<file path="config.mk">
export PLATFORM = ihp-sg13g2
export DESIGN_NAME = fp8_add_sequencer
export DESIGN_NICKNAME = d
export VERILOG_FILES = /design/src/rtl/fp8_pkg.sv /design/src/rtl/sync_debounce.sv /design/src/rtl/fp8_add_sequencer.sv
export SDC_FILE = /design/constraint.sdc
export NUM_CORES = 1
export LEC_CHECK = 0
export BUFFER_PORTS_ARGS = -buffer_cell sg13g2_buf_2
export CORE_MARGIN = 22
export CORE_UTILIZATION = 47
export CTS_CLUSTER_DIAMETER = 100
export DETAILED_ROUTE_END_ITERATION = 7
export PLACE_DENSITY_LB_ADDON = 0.2
export REMOVE_ABC_BUFFERS = 1
export SLEW_MARGIN = 5
export SYNTH_ARGS = -nofsm -noshare
export SYNTH_HDL_FRONTEND = slang
export SYNTH_SLANG_ARGS = --single-unit
</file>
<file path="constraint.sdc">
create_clock -name clk -period 0.8 [get_ports clk]
set_input_delay 0.16 -clock clk [delete_from_list [all_inputs] [get_ports clk]]
set_output_delay 0.16 -clock clk [all_outputs]
set_load 0.05 [all_outputs]
</file>
<file path="src/rtl/fp8_pkg.sv">
// Shared types and constants for the fp8 adder issue stage.
// Field layout is {sign, exp[2:0], mant[3:0]}.
package fp8_pkg;

    localparam int FP8_W    = 8;
    localparam int SIGN_BIT = 7;
    localparam int EXP_MSB  = 6;
    localparam int EXP_LSB  = 4;
    localparam int MANT_MSB = 3;
    localparam int MANT_LSB = 0;

    localparam int EXP_W  = EXP_MSB - EXP_LSB + 1;
    localparam int MANT_W = MANT_MSB - MANT_LSB + 1;

    typedef enum logic [1:0] {
        S_IDLE  = 2'd0,
        S_ISSUE = 2'd1,
        S_WAIT  = 2'd2
    } state_e;

    // Operand patterns for each stable level of x.
    localparam logic [FP8_W-1:0] OP_A_X0 = 8'h4F;
    localparam logic [FP8_W-1:0] OP_A_X1 = 8'hB0;
    localparam logic [FP8_W-1:0] OP_B_X0 = 8'hCE;
    localparam logic [FP8_W-1:0] OP_B_X1 = 8'h31;

    function automatic logic [FP8_W-1:0] fp8_pack(
        input logic              s,
        input logic [EXP_W-1:0]  e,
        input logic [MANT_W-1:0] m
    );
        logic [FP8_W-1:0] w;
        w                     = '0;
        w[SIGN_BIT]           = s;
        w[EXP_MSB:EXP_LSB]    = e;
        w[MANT_MSB:MANT_LSB]  = m;
        return w;
    endfunction

    function automatic logic [FP8_W-1:0] op_a(input logic x);
        return fp8_pack(x, {~x, x, x}, {4{~x}});
    endfunction

    function automatic logic [FP8_W-1:0] op_b(input logic x);
        return fp8_pack(~x, {~x, x, x}, {~x, ~x, ~x, x});
    endfunction

endpackage

</file>
<file path="src/rtl/sync_debounce.sv">
// Synchroniser plus debouncer for the operand-select switch.
// Emits a one-cycle strobe together with each accepted level change.
module sync_debounce
    import fp8_pkg::*;
#(
    parameter int SYNC_STAGES     = 2,
    parameter int DEBOUNCE_CYCLES = 4
) (
    input  logic clk,
    input  logic reset,
    input  logic din,
    output logic level,
    output logic edge_strobe
);

    localparam int CW = $clog2(DEBOUNCE_CYCLES + 1);
    localparam logic [CW-1:0] CNT_LAST = CW'(DEBOUNCE_CYCLES - 1);

    logic [SYNC_STAGES-1:0] sync_q, sync_d;
    logic [CW-1:0]          cnt_q, cnt_d;
    logic                   level_q, level_d;
    logic                   strobe_q, strobe_d;
    logic                   synced;

    assign synced = sync_q[SYNC_STAGES-1];

    // Shift din through the chain; count cycles the synced value disagrees.
    always_comb begin
        sync_d   = {sync_q[SYNC_STAGES-2:0], din};
        cnt_d    = '0;
        level_d  = level_q;
        strobe_d = 1'b0;
        if (synced != level_q) begin
            if (cnt_q == CNT_LAST) begin
                level_d  = synced;
                strobe_d = 1'b1;
            end else begin
                cnt_d = cnt_q + 1'b1;
            end
        end
    end

    // Debounce state registers.
    always_ff @(posedge clk) begin
        if (reset) begin
            sync_q   <= '0;
            cnt_q    <= '0;
            level_q  <= 1'b0;
            strobe_q <= 1'b0;
        end else begin
            sync_q   <= sync_d;
            cnt_q    <= cnt_d;
            level_q  <= level_d;
            strobe_q <= strobe_d;
        end
    end

    assign level       = level_q;
    assign edge_strobe = strobe_q;

endmodule

</file>
<file path="src/rtl/fp8_add_sequencer.sv">
// Issue stage for the fp8 adder: builds a/b from the debounced
// switch, pulses start, waits for valid under a watchdog.
module fp8_add_sequencer
    import fp8_pkg::*;
#(
    parameter int SYNC_STAGES     = 2,
    parameter int DEBOUNCE_CYCLES = 4,
    parameter int TIMEOUT_CYCLES  = 16
) (
    input  logic       clk,
    input  logic       reset,
    input  logic       x,
    output logic [7:0] a,
    output logic [7:0] b,
    output logic       start,
    input  logic [7:0] adder_sum,
    input  logic       adder_valid,
    output logic [7:0] result,
    output logic       result_valid,
    output logic       busy,
    output logic       timeout_err,
    output logic       dropped
);

    localparam int WD_W = $clog2(TIMEOUT_CYCLES + 1);
    localparam logic [WD_W-1:0] WD_LAST = WD_W'(TIMEOUT_CYCLES - 1);

    logic level;
    logic strobe;

    state_e             state_q, state_d;
    logic               pending_q, pending_d;
    logic               dropped_q, dropped_d;
    logic               toerr_q, toerr_d;
    logic               rv_q, rv_d;
    logic [WD_W-1:0]    wd_q, wd_d;
    logic [FP8_W-1:0]   a_q, a_d;
    logic [FP8_W-1:0]   b_q, b_d;
    logic [FP8_W-1:0]   res_q, res_d;
    logic               busy_st;

    sync_debounce #(
        .SYNC_STAGES     (SYNC_STAGES),
        .DEBOUNCE_CYCLES (DEBOUNCE_CYCLES)
    ) u_sync (
        .clk         (clk),
        .reset       (reset),
        .din         (x),
        .level       (level),
        .edge_strobe (strobe)
    );

    // Next-state: issue sequencing, pending/drop tracking, watchdog.
    always_comb begin
        state_d   = state_q;
        pending_d = pending_q;
        dropped_d = dropped_q;
        toerr_d   = toerr_q;
        rv_d      = 1'b0;
        wd_d      = wd_q;
        a_d       = a_q;
        b_d       = b_q;
        res_d     = res_q;
        busy_st   = (state_q != S_IDLE);

        // Only one edge can be queued behind an operation.
        if (busy_st && strobe) begin
            if (pending_q) begin
                dropped_d = 1'b1;
            end else begin
                pending_d = 1'b1;
            end
        end

        unique case (state_q)
            S_IDLE: begin
                if (strobe || pending_q) begin
                    a_d       = op_a(level);
                    b_d       = op_b(level);
                    pending_d = 1'b0;
                    state_d   = S_ISSUE;
                end
            end
            S_ISSUE: begin
                wd_d    = '0;
                state_d = S_WAIT;
            end
            S_WAIT: begin
                wd_d = wd_q + 1'b1;
                if (adder_valid) begin
                    res_d   = adder_sum;
                    rv_d    = 1'b1;
                    state_d = S_IDLE;
                end else if (wd_q == WD_LAST) begin
                    toerr_d = 1'b1;
                    state_d = S_IDLE;
                end
            end
            default: begin
                state_d = S_IDLE;
            end
        endcase
    end

    // State and datapath registers.
    always_ff @(posedge clk) begin
        if (reset) begin
            state_q   <= S_IDLE;
            pending_q <= 1'b0;
            dropped_q <= 1'b0;
            toerr_q   <= 1'b0;
            rv_q      <= 1'b0;
            wd_q      <= '0;
            a_q       <= OP_A_X0;
            b_q       <= OP_B_X0;
            res_q     <= '0;
        end else begin
            state_q   <= state_d;
            pending_q <= pending_d;
            dropped_q <= dropped_d;
            toerr_q   <= toerr_d;
            rv_q      <= rv_d;
            wd_q      <= wd_d;
            a_q       <= a_d;
            b_q       <= b_d;
            res_q     <= res_d;
        end
    end

    // start is masked by reset so no issue leaks out on a reset cycle.
    assign start        = (state_q == S_ISSUE) && !reset;
    assign busy         = busy_st;
    assign a            = a_q;
    assign b            = b_q;
    assign result       = res_q;
    assign result_valid = rv_q;
    assign timeout_err  = toerr_q;
    assign dropped      = dropped_q;

endmodule

</file>
# Yosys cells after proc, flatten, opt, wreduce, memory -nomap -nowiden
# Cells that the tools add are included.
totals:
  register_bits: 41
  input_bits: 12
  wordCells: 52
op_classes:
  add_sub_neg: 2
  n_eq_ne: 7
  n_mux: 10
  n_bitwise: 4
  reduce_logical: 16
op_table:
  columns: ["op", "n"]
  rows:
  - ["$pmux W5 S2", 1]
  - ["$reduce_and A2 Y1", 5]
  - ["$mux W2", 3]
  - ["$pmux W2 S3", 1]
  - ["$add A5 B1 Y5 const B", 1]
  - ["$eq A5 B4 Y1 const B", 1]
  - ["$mux W1", 5]
  - ["$not A1 Y1", 4]
  - ["$reduce_bool A2 Y1", 2]
  - ["$reduce_or A2 Y1", 2]
  - ["$add A3 B1 Y3 const B", 1]
  - ["$eq A3 B2 Y1 const B", 1]
  - ["$ne A3 B3 Y1 const B", 1]
  - ["$reduce_and A3 Y1", 1]
  - ["$reduce_or A3 Y1", 1]
  - ["$eq A2 B1 Y1 const B", 1]
  - ["$eq A2 B2 Y1 const B", 1]
  - ["$logic_and A1 B1 Y1", 2]
  - ["$logic_not A2 Y1", 1]
  - ["$ne A2 B2 Y1 const B", 1]
  - ["$logic_not A1 Y1", 1]
  - ["$logic_or A1 B1 Y1", 1]
  - ["$ne A1 B1 Y1", 1]

# Depth between registers and ports, before layout
# Gate-level depths: netlist (run 1).
logic_depth:
  word_depth: 5
  depth_mapped: 5
  ltp_nobuf: 4

# By module
# Synthesis (run 1) repeated with hierarchy kept, for this count alone.
unflattened:
  hier_cells: 149
  area_unflattened_um2: 2563.7
by_module_without_submodules:
  columns: ["mod", "instances", "cells_each", "area_each_um2", "seq_area_each_um2"]
  rows:
  - ["fp8_add_sequencer", 1, 127, 2064.8, 1028.8]
  - ["sync_debounce", 1, 22, 499.0, 342.9]

# Worst setup path before layout (run 1)
# Ideal clock, no wire load.
synth_path:
  path_kind: "register -> output"
  from: "register state_q[0]"
  to: "output start"
  t_arrival_ns: 0.751
  t_required_ns: 0.640
  path_slack_ns: -0.111
  path_stages_with_launch: 4
  cell_sequence: "dfrbpq_1 > buf_2 > nand2b_1 > nor2_1"
synth_via:
  elab_chain_cells: 2
synth_lines:
  columns: ["item", "line_no", "rtl"]
  rows:
  - ["start, declared", "fp8_add_sequencer.sv:31", "state_e state_q, state_d;"]
  - ["start signal, assigned", "fp8_add_sequencer.sv:118", "state_q <= state_d;"]
  - ["$eq A2 B1 Y1", "fp8_add_sequencer.sv:131", "assign start = (state_q == S_ISSUE) && !reset;"]
  - ["$logic_and A1 B1 Y1", "fp8_add_sequencer.sv:131", null]
  - ["end, declared", "fp8_add_sequencer.sv:15", "output logic start,"]
# No other way between the ends.

# Worst setup path after layout (run 1)
layout_path:
  from: "register state_q[1]"
  to: "output start"
# The elaborated chain is that of the path after synthesis.

==> impl_metrics.tcl, run 1 <==
set metrics [dict create \
    outcome "finished with violations" \
    violations "negative setup slack" \
    gp_congestion 0.5753 \
    htreeDepth 2 \
    cts_made_buffers 5 \
    fmax_mhz 1151 \
    crit_type "reg -> out" \
    antenna_cells 0 \
    cts_root_buffer "buf_4" \
    yosys.area.top_type "dfrbpq_1" \
    grt_use_total 0.05091 \
    cpLargestDelayFamily "flip-flops" \
    grt_pass1_vias 1182 \
    fp.dieH_microns 116.8 \
    die_x_microns 116.8 \
    slew_violations 0 \
    vias 1109 \
    synth_warnings 1 \
    netlist_instances 145 \
    synthDistinctLibCells 29 \
    vias_per_cell 5.041 \
    grt_antenna_before_repair 0 \
    drt-initial-drc-count 41 \
    holdBufCountCts 0 \
    remaining_drc_errors 0 \
    dpl_cell_area_sq_mm 0.003001 \
    drive_gt1_frac 0.3864 \
    min_path_type "in -> reg" \
    avgRoutedWirePerCell_microns 22.35 \
    ys_seq_area_frac 0.5514 \
    fin_worst_skew_ps 5.221 \
    ys_seq_elements 28 \
    hold_ws_ps 113.1 \
    ios 41 \
    critPathLaunchType "flip-flop" \
    p_leak_nw 134.1 \
    crit_required_ps 640 \
    drt_first_pass_iters 4 \
    synthXorXnorAreaFrac 0.01751 \
    max_slew_margin 0.9402 \
    synth_comb_area_leader "simple AND/OR/NAND/NOR gates" \
    end_kind "output port" \
    final.setup.tns_ps -509.5 \
    setup_ws_ps -68.95 \
    clockBufferDepth 2 \
    crit_slowest_cell "dfrbpq_2" \
    arrival_ps 710 \
    instances_no_fill 220 \
    detailedPlace.worstSlack_ps -39.74 \
    fin_area_sq_mm 0.003571 \
    grt_max_degree 9 \
    cp_cell_sequence "nand2b_1 > nor2_2 > buf_8" \
    rows 19 \
    rsz0062_at_grt "true" \
    cts_tree "done" \
    peakVddDrop_uv 7075 \
    synth_compound_area_frac 0.1036 \
    setup_viol_count_final 15 \
    synth_area_leaders "dfrbpq_1 55%, a21oi_2 4.7%, buf_1 4.7%, nand2_1 4.4%, nand2_2 3.9%" \
    start_util 0.4779 \
    grt_pass1_wl_mm 7.502 \
    yosysTopAreaCellShare 0.5514 \
    avgSynthCellArea_sq_um 17.16 \
    regArea_sq_mm 0.001383 \
    tightest_slew_ps 149.9 \
    nets 234 \
    finalHoldViolations 0 \
    synthSimpleGateAreaFrac 0.2356 \
    clkSlewWorstSetupHoldPaths_ps 50 \
    portBuffers 40 \
    place_hpwl_mm 3.615 \
    min_period_over_period 1.086 \
    slowest_delay_ps 210 \
    dp.cells 206 \
    syn_area_sq_mm 0.002488 \
    cts_sinks 28 \
    power_mw 2.483 \
    final_core_util 0.6860 \
    multiInputGateArea_sq_um 919.9 \
    synth.area.mux_share 0.007294 \
    coreArea_sq_mm 0.005206 \
    maxCapViolations 0 \
    area_growth_pct 43.54 \
    power_density_mw_per_mm2 695.3 \
    fill_cells 231 \
    worst-path-buf-inv 1 \
    clk_latency_ps 200 \
    wl_mm 4.918 \
    dieArea_sq_mm 0.01363 \
    min_period_ps 869.0 \
    drt.antenna.violating_nets 0 \
    overflow 0 \
    drv_fanout 0 \
    critPathMaxFanout 4 \
    n_tap_cell 0 \
]
power breakdown:
part           switching, mW  total (mW)  internal (mW)
logic                 0.0426      0.0720         0.0293
registers            0.00394        1.90           1.89
clock network          0.283       0.515          0.231
total                  0.330        2.48           2.15
final timing paths:
kind / end / start / slack (ps) / cells after the start
max: start / state_q[1] / -70 / 3
min: u_sync.sync_q[0] / x / 110 / 2
max reg2reg: wd_q[1] / state_q[0] / -50 / 6
min reg2reg: u_sync.sync_q[1] / u_sync.sync_q[0] / 260 / 1
layer usage:
metal	vias up	global-route usage	wire, microns
Metal1	601	-	-
Metal2	485	0.1315	2744
Metal3	23	0.07860	2099
Metal4	0	0.0003478	75
Metal5	-	0	0
synth_stat cells (all sizes together):
| cell type | number |
|---|---|
| buf | 20 |
| nor2b | 8 |
| o21ai | 4 |
| nand2b | 6 |
| a22oi | 1 |
| nand4 | 1 |
| tiehi | 1 |
| nor2 | 14 |
| a221oi | 1 |
| mux2 | 1 |
| nand3 | 5 |
| inv | 4 |
| a21oi | 14 |
| nor3 | 4 |
| dfrbpq | 28 |
| nand3b | 1 |
| xor2 | 2 |
| a21o | 2 |
| nand2 | 24 |
| and2 | 2 |
| and3 | 1 |
| xnor2 | 1 |
cell families after synthesis:
group,after synthesis
compound gates,22
xor+xnor,3
simple gates,66
other cells,1
mux,1
buf+inv,24
flops,28
area by class of cell:
| type | count | area share |
|---|---|---|
| clock buffers | 5 | 0.02033 |
| multi-input cells | 92 | 0.2576 |
| inverters | 4 | 0.006606 |
| flip-flops and latches | 28 | 0.3872 |
| repair buffers | 63 | 0.2713 |
| tie cells | 28 | 0.05691 |
cell usage in the layout (no fill, tap or decap), types with 3 or more instances in the layout:
master / count
buf_2: 32
tiehi: 28
dfrbpq_1: 22
nand2_1: 15
buf_1: 13
nor2_1: 12
nand2_2: 9
buf_4: 9
buf_16: 9
a21oi_2: 8
nand2b_1: 6
a21oi_1: 6
nor2b_1: 6
dfrbpq_2: 6
nand3_1: 5
buf_8: 5
o21ai_1: 4
inv_1: 3
sequential cells by signal, summed over array words and instances, names as in the netlist:
name	cells
result	8
wd_q	5
u_sync.cnt_q	3
a	2
state_q	2
u_sync.sync_q	2
dropped	1
pending_q	1
result_valid	1
timeout_err	1
u_sync.edge_strobe	1
u_sync.level	1
repair_timing:
| item | 4_1_cts | 5_1_grt |
|---|---|---|
| resized for setup | 33 | 17 |
| endpoints found under the hold margin | 0 | 0 |
| pin swaps | 2 | 4 |
| setup buffers | 5 | 4 |
| endpoints found under the setup margin | 23 | 33 |
(Power assumes the default switching activity.)
==> run 2: changes to the inputs <==
Settings changed: CORE_UTILIZATION 47 to 52.
Clock period 0.8 ns to 0.9 ns, I/O delays scaled along.
==> run 2 against run 1 <==
Compared with the run above:
- the run now ends clean
- total power is 16% lower
- setup slack gained 72 ps
- sequential power down 12%
- largest cell class unchanged
- largest power group unchanged
==> impl_metrics.tcl, run 2 (synthesized netlist as in run 1, its figures left out) <==
set metrics [dict create \
    most-common-layout-cells "39 x buf_2, 28 x tiehi, 22 x dfrbpq_1" \
    clockBufferDepth 2 \
    crit_required_ps 720 \
    avgRoutedWirePerCell_microns 20.66 \
    drt_first_pass_iters 4 \
    largest_reg_flops 8 \
    r2r-end "result[4]" \
    r2r-start "state_q[0]" \
    fin_worst_skew_ps 10.36 \
    detailedPlace.worstSlack_ps 15.89 \
    setup_ws_ps 2.865 \
    arrival_ps 720 \
    cp-startpoint "state_q[1]" \
    rows 18 \
    critPathLaunchType "flip-flop" \
    clkSlewWorstSetupHoldPaths_ps 70 \
    wl_mm 4.525 \
    antenna_cells 0 \
    cts_sinks 28 \
    grt_pass1_vias 1122 \
    start_util 0.5326 \
    wl_metal4_microns 137 \
    cts_root_buffer "buf_2" \
    dpl_cell_area_sq_mm 0.002974 \
    dp.cells 202 \
    drt-initial-drc-count 72 \
    min_period_over_period 0.9968 \
    area_growth_pct 31.36 \
    dr_wl_metal3_mm 1.976 \
    final_core_util 0.6997 \
    die_x_microns 113.2 \
    drive_gt1_frac 0.3699 \
    critPathCapture "start" \
    nets 233 \
    drt.antenna.violating_nets 0 \
    vias_per_cell 4.872 \
    coreArea_sq_mm 0.004670 \
    drv_fanout 0 \
    maxCapViolations 0 \
    grt_use_total 0.05116 \
    crit_type "reg -> out" \
    grt_max_degree 9 \
    power_density_mw_per_mm2 640.0 \
    holdBufCountCts 0 \
    fin_area_sq_mm 0.003268 \
    vias 1067 \
    tightest_slew_ps 232.4 \
    clk_latency_ps 210 \
    wl_metal2_mm 2.411 \
    place_hpwl_mm 3.447 \
    fp.dieH_microns 113.2 \
    cts_tree "done" \
    peakVddDrop_uv 4913 \
    final.setup.tns_ps 0 \
    overflow 0 \
    instances_no_fill 219 \
    final_common_cell "buf_2" \
    outcome "finished clean" \
    reg2reg_depth 6 \
    gp_congestion 0.5896 \
    finalHoldViolations 0 \
    min_period_ps 897.1 \
    ios 41 \
    max_slew_margin 0.9073 \
    dieArea_sq_mm 0.01281 \
    n_tap_cell 0 \
    p_leak_nw 106.4 \
    grt_antenna_before_repair 0 \
    portBuffers 40 \
    cts_made_buffers 5 \
    rsz0062_at_grt "true" \
    remaining_drc_errors 0 \
    critPathMaxFanout 5 \
    slew_violations 0 \
    fmax_mhz 1115 \
    setup_viol_count_final 0 \
    grt_pass1_wl_mm 6.962 \
    r2r_slack_ps 10 \
    min_path_type "in -> reg" \
    end_kind "output port" \
    htreeDepth 2 \
]
==> run 2: timing repair <==
| item | CTS | global route |
|---|---|---|
| gates cloned | 0 | 0 |
| setup buffers | 5 | 7 |
| pin swaps | 0 | 4 |
| gates resized for setup | 16 | 16 |
| endpoints found under the setup margin | 17 | 25 |
==> run 2: area by class of cell <==
cell class                      instances  area (sq um)
Inverter                                4         23.59
Multi-Input combinational cell         92         909.0
Clock buffer                            5         45.36
Timing Repair Buffer                   62         704.0
Tie cell                               28         203.2
Fill cell                             236          1403
Sequential cell                        28          1383
==> run 2: power by group <==
| part | switching [mW] | total [mW] | internal [mW] |
|---|---|---|---|
| sequential | 0.00368 | 1.67 | 1.67 |
| combinational | 0.0374 | 0.0647 | 0.0272 |
| clock | 0.242 | 0.355 | 0.112 |
==> run 2: metal layers <==
metal | track usage | share of wire | vias to the layer above
Metal3 | 0.07699 | 0.44 | 22
Metal5 | 0 | 0 | -
Metal4 | 0.001544 | 0.030 | 0
Metal2 | 0.1340 | 0.53 | 445
Metal1 | - | - | 600
==> run 2: stage by stage <==
stage | total power [mW] | hold WS (ps)
2_1_floorplan | 1.730 | 229.9
3_3_place_gp | 1.769 | 249.3
3_5_place_dp | 1.771 | 254.8
4_1_cts | 2.106 | 107.7
5_1_grt | 2.146 | 94.00
6_report | 2.091 | 118.8
==> run 2: critical path: stages, from the launching register on <==
cell      delay, ps
dfrbpq_2        220
nand2b_1        110
nor2_2           80
buf_8           100
==> run 2: how the worst min path moves through the flow <==
| stage | depth (start not counted) | slack, ps | to | start |
|---|---|---|---|---|
| global placement | 1 | 250 | u_sync.sync_q[1] | u_sync.sync_q[0] |
| global route | 2 | 90 | u_sync.sync_q[0] | x |
| finish | 2 | 120 | u_sync.sync_q[0] | x |
| floorplan | 1 | 230 | result[0] | reset |
| CTS | 2 | 110 | u_sync.sync_q[0] | x |
| detailed placement | 1 | 250 | u_sync.sync_q[1] | u_sync.sync_q[0] |
==> run 3: changes to the inputs <==
Settings changed: CORE_UTILIZATION 52 to 50, CTS_BUF_LIST set to sg13g2_buf_16.
==> run 3 against run 2 <==
Compared with the run above:
- combinational power increased by 3.7%
- wire length down 6.0%
- clock power rose to 3.2 times the previous value
- critical path type unchanged
==> impl_metrics.tcl, run 3 (synthesized netlist as in run 1, its figures left out) <==
set metrics [dict create \
    grt_pass1_wl_mm 6.746 \
    wl_metal2_mm 2.248 \
    maxCapViolations 0 \
    area_growth_pct 30.63 \
    critPathMaxFanout 8 \
    max_slew_margin 0.9077 \
    dieArea_sq_mm 0.01312 \
    min_period_over_period 0.9463 \
    grt_max_degree 9 \
    r2r-end "result[4]" \
    drt.antenna.violating_nets 0 \
    place_hpwl_mm 3.392 \
    slowest_delay_ps 200 \
    final.setup.tns_ps 0 \
    multiInputGateArea_sq_um 909.0 \
    clk_latency_ps 140 \
    coreArea_sq_mm 0.004768 \
    avgRoutedWirePerCell_microns 20.46 \
    arrival_ps 670 \
    drt-initial-drc-count 45 \
    vias 1022 \
    antenna_cells 0 \
    final_common_cell "buf_2" \
    cts_made_buffers 5 \
    finalHoldViolations 0 \
    wl_mm 4.255 \
    vias_per_cell 4.913 \
    start_util 0.5217 \
    drv_fanout 0 \
    regArea_sq_mm 0.001375 \
    p_leak_nw 113.4 \
    crit_slowest_cell "dfrbpq_1" \
    cts_sinks 28 \
    end_kind "output port" \
    critPathLaunchType "flip-flop" \
    final_core_util 0.6815 \
    worst-path-buf-inv 2 \
    grt_pass1_vias 1108 \
    crit_required_ps 720 \
    grt_antenna_before_repair 0 \
    fill_cells 239 \
    dr_wl_metal3_mm 1.951 \
    hold_path_depth 2 \
    reg2reg_depth 5 \
    most-common-layout-cells "39 x buf_2, 28 x tiehi, 26 x dfrbpq_1" \
    fmax_mhz 1174 \
    largest_reg_flops 8 \
    grt_use_total 0.04893 \
    setup_viol_count_final 0 \
    crit_type "reg -> out" \
    cpLargestDelayFamily "buffers and inverters" \
    peakVddDrop_uv 4689 \
    cts_root_buffer "buf_16" \
    overflow 0 \
    ios 41 \
    drive_gt1_frac 0.3462 \
    clkSlewWorstSetupHoldPaths_ps 20 \
    die_x_microns 114.5 \
    min-delay-start "x" \
    outcome "finished clean" \
    cts_tree "done" \
    power_density_mw_per_mm2 895.0 \
    clockBufferDepth 2 \
    fp.dieH_microns 114.5 \
    wl_metal4_microns 56 \
    detailedPlace.worstSlack_ps 40.99 \
    min_path_type "in -> reg" \
    hold_end "u_sync.sync_q[0]" \
    nets 222 \
    setup_ws_ps 48.35 \
    rows 18 \
    cp_cell_sequence "buf_1 > buf_2" \
    hold_ws_ps 198.0 \
    portBuffers 40 \
    gp_congestion 0.5643 \
    r2r_slack_ps 70 \
    drt_first_pass_iters 4 \
    remaining_drc_errors 0 \
    fin_worst_skew_ps 1.291 \
    n_tap_cell 0 \
    tightest_slew_ps 231.5 \
    slew_violations 0 \
    htreeDepth 2 \
    rsz0062_at_grt "true" \
    r2r-start "state_q[1]" \
    min_period_ps 851.7 \
]
## run 3: changes by cell type in the layout (fill, tap and decap cells not counted), sizes merged
cell  change
buf      -11
## run 3: layout make-up
cell class              count  share of cell area
clock buffers               5             0.06979
tie cells                  28             0.06253
multi-input cells          92              0.2797
repair buffers             51              0.1580
flip-flops and latches     28              0.4232
inverters                   4            0.006700
## run 3: worst max-delay path by stage
stage | from | to | slack, ps | cells past startpoint
after floorplan | a[6] | a[6] | -1150 | 2
after global placement | state_q[1] | result[1] | 60 | 5
after CTS | state_q[1] | result[4] | 30 | 5
final | a[6] | a[2] | 50 | 2
after detailed placement | state_q[1] | result[0] | 40 | 5
after global routing | a[6] | b[2] | -10 | 2
## run 3: report_power, final
part	switching (mW)	total (mW)	internal, mW
sequential	0.00366	1.70	1.69
clock	0.337	1.15	0.809
combinational	0.0377	0.0671	0.0294
total	0.378	2.91	2.53
## run 3: timing repair
| action | 4_1_cts | 5_1_grt |
|---|---|---|
| gates resized for setup | 4 | 1 |
| setup buffers | 0 | 2 |
| pin swaps | 0 | 1 |
| hold buffers | 0 | 0 |
| setup endpoints to repair | 1 | 15 |
| endpoints found under the hold margin | 0 | 0 |
## run 3: per-layer routing
metal   part of all wire  global-route usage  vias up
Metal5                 0                   0        -
Metal4             0.013                   0        0
Metal3              0.46             0.07607       14
Metal2              0.53              0.1262      426
Metal1                 -                   -      582
## run 3: worst register-to-register path, stage by stage (launching register included)
cell and delay, ps:
dfrbpq_2 210, nor2b_2 150, and2_1 130, buf_8 90, nand2_2 60, a21oi_2 60
## run 3: stage by stage
step	instance area (sq um)	std cells	power (mW)
floorplan	2502	152	1.730
global placement	2979	201	1.771
detailed placement	2979	201	1.773
CTS	3226	206	2.937
global route	3250	208	2.983
finish	3250	208	2.908
